[config.mk]
export PLATFORM = ihp-sg13g2
export DESIGN_NAME = cofre_controle
export DESIGN_NICKNAME = d
export VERILOG_FILES = /design/src/rtl/cofre_controle.sv
export SDC_FILE = /design/constraint.sdc
export NUM_CORES = 1
export LEC_CHECK = 0
export ABC_AREA = 1
export BUFFER_PORTS_ARGS = -buffer_cell sg13g2_buf_2
export CORE_ASPECT_RATIO = 1.1
export CORE_MARGIN = 22
export CORE_UTILIZATION = 31
export DETAILED_ROUTE_END_ITERATION = 12
export GPL_ROUTABILITY_DRIVEN = 0
export GPL_TIMING_DRIVEN = 0
export PLACE_DENSITY = 0.53
export SYNTH_ARGS = -nofsm -noshare
export SYNTH_HDL_FRONTEND = slang
export SYNTH_SLANG_ARGS = --single-unit
[constraint.sdc]
create_clock -name clk -period 0.95 [get_ports clk]
set_input_delay 0.0475 -clock clk [delete_from_list [all_inputs] [get_ports clk]]
set_output_delay 0.0475 -clock clk [all_outputs]
set_load 0.05 [all_outputs]
[src/rtl/cofre_controle.sv]
// ---------------------------------------------------------------------------
// cofre_controle
//
// Sequential control stage for the safe. It takes the verdict of the
// combinational comparator for each attempt. From that verdict it opens the
// safe with an automatic relock, counts failed attempts and enters a timed
// lockout once too many attempts have failed. It also latches the hint and
// error indications that drive the user-facing LEDs.
//
// Parameters
//   MAX_TENTATIVAS  failed attempts allowed before lockout   (1..15)
//   TEMPO_BLOQUEIO  cycles spent in lockout                   (1..255)
//   TEMPO_ABERTO    cycles the safe stays open unattended     (1..255)
//
// Ports
//   clk                   system clock; all state updates on the rising edge
//   reset                 synchronous, active-high reset
//   confirmar             one-cycle pulse: submit the current attempt
//   fechar                request to close the safe (used only while open)
//   led0 / led1 / led2    comparator verdict: exact / within 3 / wrong
//   diferenca             comparator absolute difference
//   aberto                safe unlocked
//   bloqueado             lockout active
//   dica_proxima          the last failed attempt was within 3
//   erro                  the last attempt failed
//   tentativas_restantes  attempts left before lockout
//   tempo_restante        cycles left in ABERTO/BLOQUEADO, 0 in FECHADO
//   ultima_diferenca      diferenca captured at the last accepted attempt
//
// Every output is a register, so a response appears one cycle after the
// edge that sampled the input.
// ---------------------------------------------------------------------------
module cofre_controle #(
    parameter int MAX_TENTATIVAS = 3,
    parameter int TEMPO_BLOQUEIO = 16,
    parameter int TEMPO_ABERTO   = 32
) (
    input  logic       clk,
    input  logic       reset,
    input  logic       confirmar,
    input  logic       fechar,
    input  logic       led0,
    input  logic       led1,
    input  logic       led2,
    input  logic [3:0] diferenca,
    output logic       aberto,
    output logic       bloqueado,
    output logic       dica_proxima,
    output logic       erro,
    output logic [3:0] tentativas_restantes,
    output logic [7:0] tempo_restante,
    output logic [3:0] ultima_diferenca
);

    localparam logic [3:0] MAX_C      = 4'(MAX_TENTATIVAS);
    localparam logic [7:0] BLOQUEIO_C = 8'(TEMPO_BLOQUEIO);
    localparam logic [7:0] ABERTO_C   = 8'(TEMPO_ABERTO);

    typedef enum logic [1:0] {
        FECHADO   = 2'd0,
        ABERTO    = 2'd1,
        BLOQUEADO = 2'd2
    } estado_t;

    typedef enum logic [1:0] {
        V_CORRETO = 2'd0,
        V_PERTO   = 2'd1,
        V_LONGE   = 2'd2
    } veredito_t;

    estado_t    estado_r;
    logic [3:0] falhas_r;
    veredito_t  veredito_s;
    logic [3:0] falhas_inc_s;

    // Resolve the comparator verdict by priority. led0 beats led1, and
    // anything else (led2 or no LED at all) counts as a wrong attempt.
    always_comb begin
        veredito_s = V_LONGE;
        if (led0) begin
            veredito_s = V_CORRETO;
        end else if (led1) begin
            veredito_s = V_PERTO;
        end else if (led2) begin
            veredito_s = V_LONGE;
        end else begin
            veredito_s = V_LONGE;
        end
    end

    // Failure count after one more failed attempt, saturating at the limit.
    always_comb begin
        falhas_inc_s = falhas_r;
        if (falhas_r >= MAX_C) begin
            falhas_inc_s = MAX_C;
        end else begin
            falhas_inc_s = falhas_r + 4'd1;
        end
    end

    // Main FSM: state, failure counter and all registered outputs.
    always_ff @(posedge clk) begin
        if (reset) begin
            estado_r             <= FECHADO;
            falhas_r             <= 4'd0;
            aberto               <= 1'b0;
            bloqueado            <= 1'b0;
            dica_proxima         <= 1'b0;
            erro                 <= 1'b0;
            tentativas_restantes <= MAX_C;
            tempo_restante       <= 8'd0;
            ultima_diferenca     <= 4'd0;
        end else begin
            case (estado_r)
                FECHADO: begin
                    if (confirmar) begin
                        ultima_diferenca <= diferenca;
                        if (veredito_s == V_CORRETO) begin
                            estado_r             <= ABERTO;
                            aberto               <= 1'b1;
                            falhas_r             <= 4'd0;
                            tentativas_restantes <= MAX_C;
                            dica_proxima         <= 1'b0;
                            erro                 <= 1'b0;
                            tempo_restante       <= ABERTO_C;
                        end else begin
                            falhas_r     <= falhas_inc_s;
                            erro         <= 1'b1;
                            dica_proxima <= (veredito_s == V_PERTO);
                            if (falhas_inc_s == MAX_C) begin
                                estado_r             <= BLOQUEADO;
                                bloqueado            <= 1'b1;
                                tempo_restante       <= BLOQUEIO_C;
                                tentativas_restantes <= 4'd0;
                            end else begin
                                tentativas_restantes <= MAX_C - falhas_inc_s;
                            end
                        end
                    end
                end

                ABERTO: begin
                    // The <= 1 test also covers a zero count, so the
                    // timer never wraps.
                    if (fechar || (tempo_restante <= 8'd1)) begin
                        estado_r       <= FECHADO;
                        aberto         <= 1'b0;
                        tempo_restante <= 8'd0;
                    end else begin
                        tempo_restante <= tempo_restante - 8'd1;
                    end
                end

                BLOQUEADO: begin
                    // erro and dica_proxima keep the last attempt's values
                    // through the lockout.
                    if (tempo_restante <= 8'd1) begin
                        estado_r             <= FECHADO;
                        bloqueado            <= 1'b0;
                        falhas_r             <= 4'd0;
                        tentativas_restantes <= MAX_C;
                        tempo_restante       <= 8'd0;
                    end else begin
                        tempo_restante <= tempo_restante - 8'd1;
                    end
                end

                default: begin
                    estado_r             <= FECHADO;
                    falhas_r             <= 4'd0;
                    aberto               <= 1'b0;
                    bloqueado            <= 1'b0;
                    tentativas_restantes <= MAX_C;
                    tempo_restante       <= 8'd0;
                end
            endcase
        end
    end

endmodule

## Word level (Yosys, flattened, before mapping)

Cells that the tools add are included.
W data, S select, Z words.

- Logic and storage cells: 71
- Latch bits: 0
- Flip-flop bits (word level): 26
- Bits of input ports: 11
- Memories: 0
- Output and inout bits: 20
- Bits in read-only memories: 0
- Bits in writable memories: 0

- Div/mod/pow operators: 0
- Eq/ne operators: 11
- Shift-type cells: 0
- Reduce and logical (&&, ||, !) cells: 9
- Add/subtract/negate cells: 3
- $mul: 0
- Muxes and demuxes: 35
- Magnitude comparators: 2
- Bitwise gates (word level): 2

Operators by type and width:

| operator | number |
|---|---|
| $mux W8 | 5 |
| $mux W4 | 8 |
| $pmux W4 S3 | 2 |
| $pmux W8 S3 | 1 |
| $mux W2 | 7 |
| $ne A2 B2 Y1 const B | 6 |
| $mux W1 | 9 |
| $le A8 B1 Y1 const B | 1 |
| $reduce_and A4 Y1 | 2 |
| $sub A8 B1 Y8 const B | 1 |
| $pmux W1 S3 | 2 |
| $pmux W2 S3 | 1 |
| $reduce_and A5 Y1 | 1 |
| $add A4 B1 Y4 const B | 1 |
| $eq A2 B1 Y1 const B | 2 |
| $eq A4 B2 Y1 const B | 1 |
| $ge A4 B2 Y1 const B | 1 |
| $logic_not A2 Y1 | 2 |
| $reduce_and A2 Y1 | 2 |
| $sub A2 B4 Y4 const A | 1 |
| $ne A3 B3 Y1 const B | 1 |
| $reduce_and A3 Y1 | 1 |
| $eq A2 B2 Y1 const B | 1 |
| $not A1 Y1 | 2 |
| $logic_or A1 B1 Y1 | 1 |

## Logic depth before layout (Yosys ltp)

Gate-level depths: netlist of run 1.

- Depth in word-level cells: 7
- Depth in mapped cells: 9
- Mapped depth without buffers: 9

## Worst setup path before layout of run 1

Ideal clock, no wire load.

- Path type: register to register
- From: register tempo_restante[1]
- To: register tempo_restante[4]
- Cell stages (with the launch flop): 7
- Arrival time: 877 ps
- Path slack: -51 ps
- Path buffers: 0
- Data required time: 826 ps
- Clock period less this slack: 1001 ps
- Setup time: 124 ps
- Cell sequence: dfrbpq_1 -> nor2_1 -> nand2_1 -> nor2_1 -> xnor2_1 -> nand2_1 -> a21oi_1

- Word-level cells in the longest chain between the ends: 4
- Elaborated cells between the ends (all ways): 6
- Those cells by class: add/sub (1); order compare (1); mux (3); reduce/logical (1)

Ends and longest elaborated chain:

| item | line | RTL |
|---|---|---|
| from (decl) | 51 | `output logic [7:0] tempo_restante,` |
| from (signal assigned) | 150 | `tempo_restante <= tempo_restante - 8'd1;` |
| from (signal assigned) | 164 | `tempo_restante <= tempo_restante - 8'd1;` |
| $le A8 B1 Y1 | 145, 157 |  |
| $logic_or A1 B1 Y1 | 145 | `if (fechar \|\| (tempo_restante <= 8'd1)) begin` |
| $mux W8 | 145 |  |
| $pmux W8 S3 (*) | 114 | `case (estado_r)` |

Every way passes the cells marked *; elsewhere a longest branch is shown, timed or not.
A chain may end at the register's enable or synchronous reset.

## Worst setup path after layout of run 1

- From: register tempo_restante[4]
- To: register tentativas_restantes[0]

- Word-level cells in the longest chain between the ends: 3

Ends and longest elaborated chain:

| item | line | RTL |
|---|---|---|
| $le A8 B1 Y1 | 157 | `if (tempo_restante <= 8'd1) begin` |
| $ne A2 B2 Y1 (no source line) | n/a |  |
| $reduce_and A3 Y1 (no source line) | n/a |  |
| to (signal assigned) | 136 | `tentativas_restantes <= MAX_C - falhas_inc_s;` |
| to (decl) | 50 | `output logic [3:0] tentativas_restantes,` |

Every way passes these cells.

==> results of run 1 <==
## worst paths after layout
| kind | end | from | cells after the start | slack, ns |
|---|---|---|---|---|
| worst max-delay path | tentativas_restantes[0]$_SDFFE_PP1P_ | tempo_restante[4]$_SDFFE_PP0P_ | 9 | 0.02 |
| worst min-delay path | erro$_SDFFE_PP0P_ | reset | 2 | 0.01 |
| worst max register to register | tentativas_restantes[0]$_SDFFE_PP1P_ | tempo_restante[4]$_SDFFE_PP0P_ | 9 | 0.02 |
| worst min register to register | erro$_SDFFE_PP0P_ | erro$_SDFFE_PP0P_ | 2 | 0.30 |
## power breakdown
group,switching (mW),total [mW],internal [mW]
sequential,0.0308,1.35,1.32
combinational,0.255,0.389,0.134
clock,0.212,0.424,0.212
## stage by stage
step | hold slack [ns] | total power, mW | setup WS [ns] | TNS, ns
after global routing | 0.0141 | 2.25 | -0.0420 | -0.199
after detailed placement | 0.218 | 1.70 | -0.156 | -0.745
after CTS | 0.0113 | 2.14 | 0.00824 | 0
final | 0.0125 | 2.16 | 0.0205 | 0
after global placement | 0.213 | 1.68 | -0.0572 | -0.301
after floorplan | 0.147 | 1.60 | 0.0165 | 0
## per-layer routing
layer	track usage [%]	vias up	wire, microns
Metal4	0	0	115
Metal1	-	606	-
Metal2	9.50	454	2410
Metal3	5.45	25	1690
Metal5	0	-	0
## cell usage after synthesis (all sizes together)
cell	count	area, sq um
o21ai	14	127
a21oi	18	163
tiehi	1	7.26
a22oi	1	10.8
nor3	6	54.4
buf	4	29.0
nor2	22	167
nand3	2	18.1
dfrbpq	22	1080
nor2b	1	9.07
nand2	27	203
tielo	1	7.26
xnor2	4	58.1
inv	26	143
## critical path: cells and delay by family, from the launching register on
family | cells | cell delay (ns)
and+or+nand+nor | 6 | 0.43
DFF | 1 | 0.20
buffers and inverters | 2 | 0.14
AOI/OAI and AO/OA | 1 | 0.06
## cell type report
cell class | instances | area (sq um) | area share (%)
Multi-Input combinational cell | 95 | 875 | 31.5
Buffer | 4 | 29.0 | 1.04
Inverter | 26 | 147 | 5.29
Clock inverter | 2 | 10.9 | 0.392
Clock buffer | 6 | 79.8 | 2.87
Timing Repair Buffer | 42 | 370 | 13.3
Tie cell | 24 | 174 | 6.27
Sequential cell | 22 | 1090 | 39.4
## flip-flops by register name, indices dropped and copies added (netlist names)
signal,cells
tempo_restante,8
ultima_diferenca,4
estado_r,2
falhas_r,2
tentativas_restantes,2
aberto,1
bloqueado,1
dica_proxima,1
erro,1
## cells by family (layout without fill, tap and decap cells)
family / after synthesis / in the layout / synth area share (%)
AO/OA/AOI/OAI: 33 / 33 / 14.5
XOR/XNOR: 4 / 4 / 2.80
buffers and inverters: 30 / 80 / 8.30
flip-flops: 22 / 22 / 51.9
other: 2 / 24 / 0.699
AND/OR/NAND/NOR: 58 / 58 / 21.8
## repair_timing
| item | in CTS | in global routing |
|---|---|---|
| gates resized for setup | 11 | 12 |
| pin swaps | 2 | 10 |
| setup buffers | 2 | 10 |
| endpoints found under the setup margin | 9 | 13 |
==> out/results.ini, run 1 <==
[floorplanning]
num_rows=22
num_tap_cells=0
die_h_microns=130
initial_utilization_pct=32.1
die_w_microns=122
die_area_sq_um=15800
pin_count=31
coreArea_sq_um=6470

[setup_path]
crit_fanout=4
crit_path_frequent_cell=nand2_2
cp.required_ns=1.02
worstSetupPathType=reg2reg
cp.arrival_ns=1.00
cp-end-kind=register
critPathMaxStageDelay_ns=0.20
cp_cell_sequence=inv_1 -> nand2_2 -> nor2_2 -> nand2_1 -> nand2_2 -> nand2_2 -> inv_1 -> o21ai_1 -> nand2_1
critPathLaunchType=register
cpMaxStageDelayCell=dfrbpq_2

[timing]
fin_skew_ns=0.00452
hold_viol=0
clock.fmax_mhz=1080
post-route-period-util_pct=97.8
grt_setup_unrepaired=true
slew_headroom_pct=92.7
drv_fanout=0
timing.final.max_slew_violations=0
setup_viol=0
period_needed_ns=0.929
worst_slew_pin_slew_ns=0.183

[run_status]
status=complete, no violations

[drt]
viasPerCell=4.91
drtAntennaViolNets=0
wl_per_cell_microns=19.0
wl_microns=4210
vias=1085
drc=0
drt-initial-drc-count=51
first_pass_iters=4

[final_layout]
fillers=436
final_cell_mix=buf_2 (27), inv_1 (25), tiehi (22), nand2_1 (20), buf_1 (19)
drive_above_1_share_pct=29.0
stdcell_count=221
design_area_sq_um=2780
nNetsFinal=231
layout_commonest_cell=buf_2
area_growth_pct=33.9
antenna_cells=0
final_util_pct=43.0

[power_and_ir_drop]
p_per_area_nw_per_um2=777
p_leak_nw=236
ir_drop_v=0.00693

[flow_run]
cap_violations=0

[clock_network]
h-tree-depth=2
numCtsBuffers=5
cts_tree=done
cts_buffer_depth=2
clock-sinks=22
clockRootBuffer=buf_4
worstSkewPairLatency_ns=0.19
hold_buffers=0
clk_pin_slew_ns=0.05

[synthesis]
syn_avg_cell_area_sq_um=13.9
yosysUniqueCellTypes=17
ys_ff_latch=22
yosysWarnings=1
synthCells=149
ys_seq_area_share_pct=51.9
netlist_area_sq_um=2080

[grt]
gr-usage-all-layers_pct=3.64
antenna_found_initial=0
grt_pass1_vias=1061
grt_max_degree=9
grt-ovfl-total=0
grt_pass1_wl_microns=6310

[placement]
post-place-cells=201
portBuffers=26
placed_cell_area_sq_um=2510
dp_hpwl_microns=3210

[hold_path]
hold_path.class=in2reg

No activity file was read; power rests on OpenSTA's default activity.
==> inputs of run 2 (changes only) <==
--- a/config.mk
+++ b/config.mk
@@ -5,7 +5,6 @@
 export SDC_FILE = /design/constraint.sdc
 export NUM_CORES = 1
 export LEC_CHECK = 0
-export ABC_AREA = 1
 export BUFFER_PORTS_ARGS = -buffer_cell sg13g2_buf_2
 export CORE_ASPECT_RATIO = 1.1
 export CORE_MARGIN = 22
==> run 2 against run 1 <==
The run now ends with negative setup slack unresolved. Combinational power decreased by 5.7%. Clock-buffer cell count unchanged. Total power decreased by 1.5%. Core utilization increased by 1.4 points. Hold slack improved by 0.0027 ns. Via count increased by 10%. Sequential power about the same. Routed wire length increased by 18%. Final area increased by 2.7%. Register-to-register slack got worse by 0.07 ns. Largest cell class unchanged. Highest routed layer unchanged.
==> out/results.ini, run 2 <==
[clock_network]
worstSkewPairLatency_ns=0.19
hold_buffers=0
clockRootBuffer=buf_4
h-tree-depth=2
numCtsBuffers=5
cts_tree=done
clock-sinks=22
clk_pin_slew_ns=0.04
cts_buffer_depth=2

[drt]
drtAntennaViolNets=0
route.metal4.wl_microns=210
wl_per_cell_microns=23.5
first_pass_iters=4
wl_microns=4950
viasPerCell=5.66
drc=0
wl_metal2_microns=2600
drt-initial-drc-count=68
vias=1194
dr_wl_metal3_microns=2140

[timing]
post-route-period-util_pct=105
setup_viol=3
fin_setup_tns_ns=-0.0812
clock.fmax_mhz=1000
worst_slack_ns=-0.0454
fin_skew_ns=0.00542
slew_headroom_pct=92.5
period_needed_ns=0.995
hold_viol=0
worst_slew_pin_slew_ns=0.187
timing.final.max_slew_violations=0
grt_setup_unrepaired=true
drv_fanout=0
holdWs_ns=0.0152

[final_layout]
antenna_cells=0
regMostFlops=tempo_restante
layout_commonest_cell=buf_2
area_growth_pct=39.0
design_area_sq_um=2850
largest_reg_flops=8
fillers=411
largestRegisters=tempo_restante (8), ultima_diferenca (4)
drive_above_1_share_pct=29.4
final_cell_mix=buf_2 (32), buf_1 (24), tiehi (22), o21ai_1 (14)
nNetsFinal=221

[grt]
antenna_found_initial=0
grt_pass1_vias=1163
grt_pass1_wl_microns=7390
gr-usage-all-layers_pct=4.49
grt-ovfl-total=0
grt_max_degree=9

[setup_path]
cp-end-kind=register
critPathMaxStageDelay_ns=0.22
critPathLaunchType=register
cp_cell_sequence=nand2b_1 -> o21ai_1 -> buf_2 -> buf_1 -> nand3_1 -> a221oi_1
crit_fanout=6
cpMaxStageDelayCell=dfrbpq_2
cp.arrival_ns=1.05
worstSetupPathType=reg2reg
cp.required_ns=1.00

[placement]
dp_hpwl_microns=3560
placed_cell_area_sq_um=2510
portBuffers=27

[floorplanning]
num_rows=22
pin_count=31
die_area_sq_um=15700
die_w_microns=122
num_tap_cells=0
initial_utilization_pct=32.0
die_h_microns=129
coreArea_sq_um=6430

[synthesis]
yosysMostFrequentCell=dfrbpq_1
synthCells=129
ys_ff_latch=22
syn_avg_cell_area_sq_um=15.9
synth_area_leader_cell=dfrbpq_1
yosysUniqueCellTypes=22
netlist_top_cells_count=dfrbpq_1 (22), nand2_1 (16), a21oi_1 (14), o21ai_1 (14), inv_1 (9)
ys_seq_area_share_pct=52.5
netlist_area_sq_um=2050
yosys-top-cells-area=dfrbpq_1 (52%), a21oi_1 (6.2%), o21ai_1 (6.2%)
ys.flop_type=dfrbpq_1
yosysWarnings=1
synth_top_area_share_pct=52.5

[power_and_ir_drop]
total_power_mw=2.13
ir_drop_v=0.0143
p_leak_nw=232
p_per_area_nw_per_um2=746

[run_status]
status=finished with violations
violations=negative setup slack

[flow_run]
cap_violations=0

[hold_path]
hold_path.class=in2reg

[run 2: worst max-delay path: cells and delay by family (launching register included)]
kind	cells	cell delay, ns
AND/OR/NAND/NOR	2	0.18
flip-flops	1	0.22
AO/OA/AOI/OAI	2	0.26
buffers and inverters	2	0.20
[run 2: repair_timing]
action / CTS / global route
setup buffers: 10 / 14
hold endpoints to repair: 0 / 0
pin swaps: 10 / 16
setup endpoints to repair: 20 / 21
resized for setup: 12 / 8
[run 2: path summary, 6_finish.rpt]
path,slack [ns],to,cells past startpoint,startpoint
max,-0.05,tempo_restante[5]$_SDFFE_PP0P_,6,estado_r[1]$_SDFFE_PP0P_
min,0.02,tempo_restante[7]$_SDFFE_PP0P_,2,reset
max reg2reg,-0.05,tempo_restante[5]$_SDFFE_PP0P_,6,estado_r[1]$_SDFFE_PP0P_
min reg2reg,0.30,ultima_diferenca[3]$_SDFFE_PP0P_,2,ultima_diferenca[3]$_SDFFE_PP0P_
[run 2: cell families (layout without fill, tap and decap cells)]
family / Yosys count / in the layout / share of synthesized area, %
compound gates: 42 / 42 / 21.5
buf+inv: 14 / 74 / 4.51
flops: 22 / 22 / 52.5
other cells: 2 / 24 / 0.707
simple gates: 49 / 49 / 20.8
[run 2: area by class of cell]
type / instances / area, sq um / area share (%)
plain buffers: 4 / 29.0 / 1.02
clock buffers: 6 / 79.8 / 2.80
clock inverters: 2 / 10.9 / 0.381
inverters: 9 / 49.0 / 1.72
multi-input cells: 91 / 949 / 33.2
flip-flops and latches: 22 / 1100 / 38.4
tie cells: 24 / 174 / 6.10
repair buffers: 53 / 466 / 16.3
[run 2: per-stage QoR]
stage / utilization [%] / setup WS (ns) / cells
after floorplan: - / -0.00263 / 151
after global placement: 38.8 / -0.134 / 178
after detailed placement: 39.1 / -0.300 / 181
after CTS: 42.3 / -0.0573 / 198
after global routing: 44.4 / -0.0913 / 211
final: 44.4 / -0.0454 / 211
[run 2: metal layers]
| metal | vias to the layer above | part of all wire (%) | GRT usage, % |
|---|---|---|---|
| Metal1 | 615 | - | - |
| Metal2 | 539 | 53 | 12.0 |
| Metal3 | 40 | 43 | 6.62 |
| Metal4 | 0 | 4.2 | 0.0938 |
| Metal5 | - | 0 | 0 |
[run 2: power breakdown]
part / internal (mW) / total (mW) / switching (mW)
Sequential: 1.31 / 1.34 / 0.0280
Combinational: 0.130 / 0.367 / 0.237
Clock: 0.212 / 0.426 / 0.213
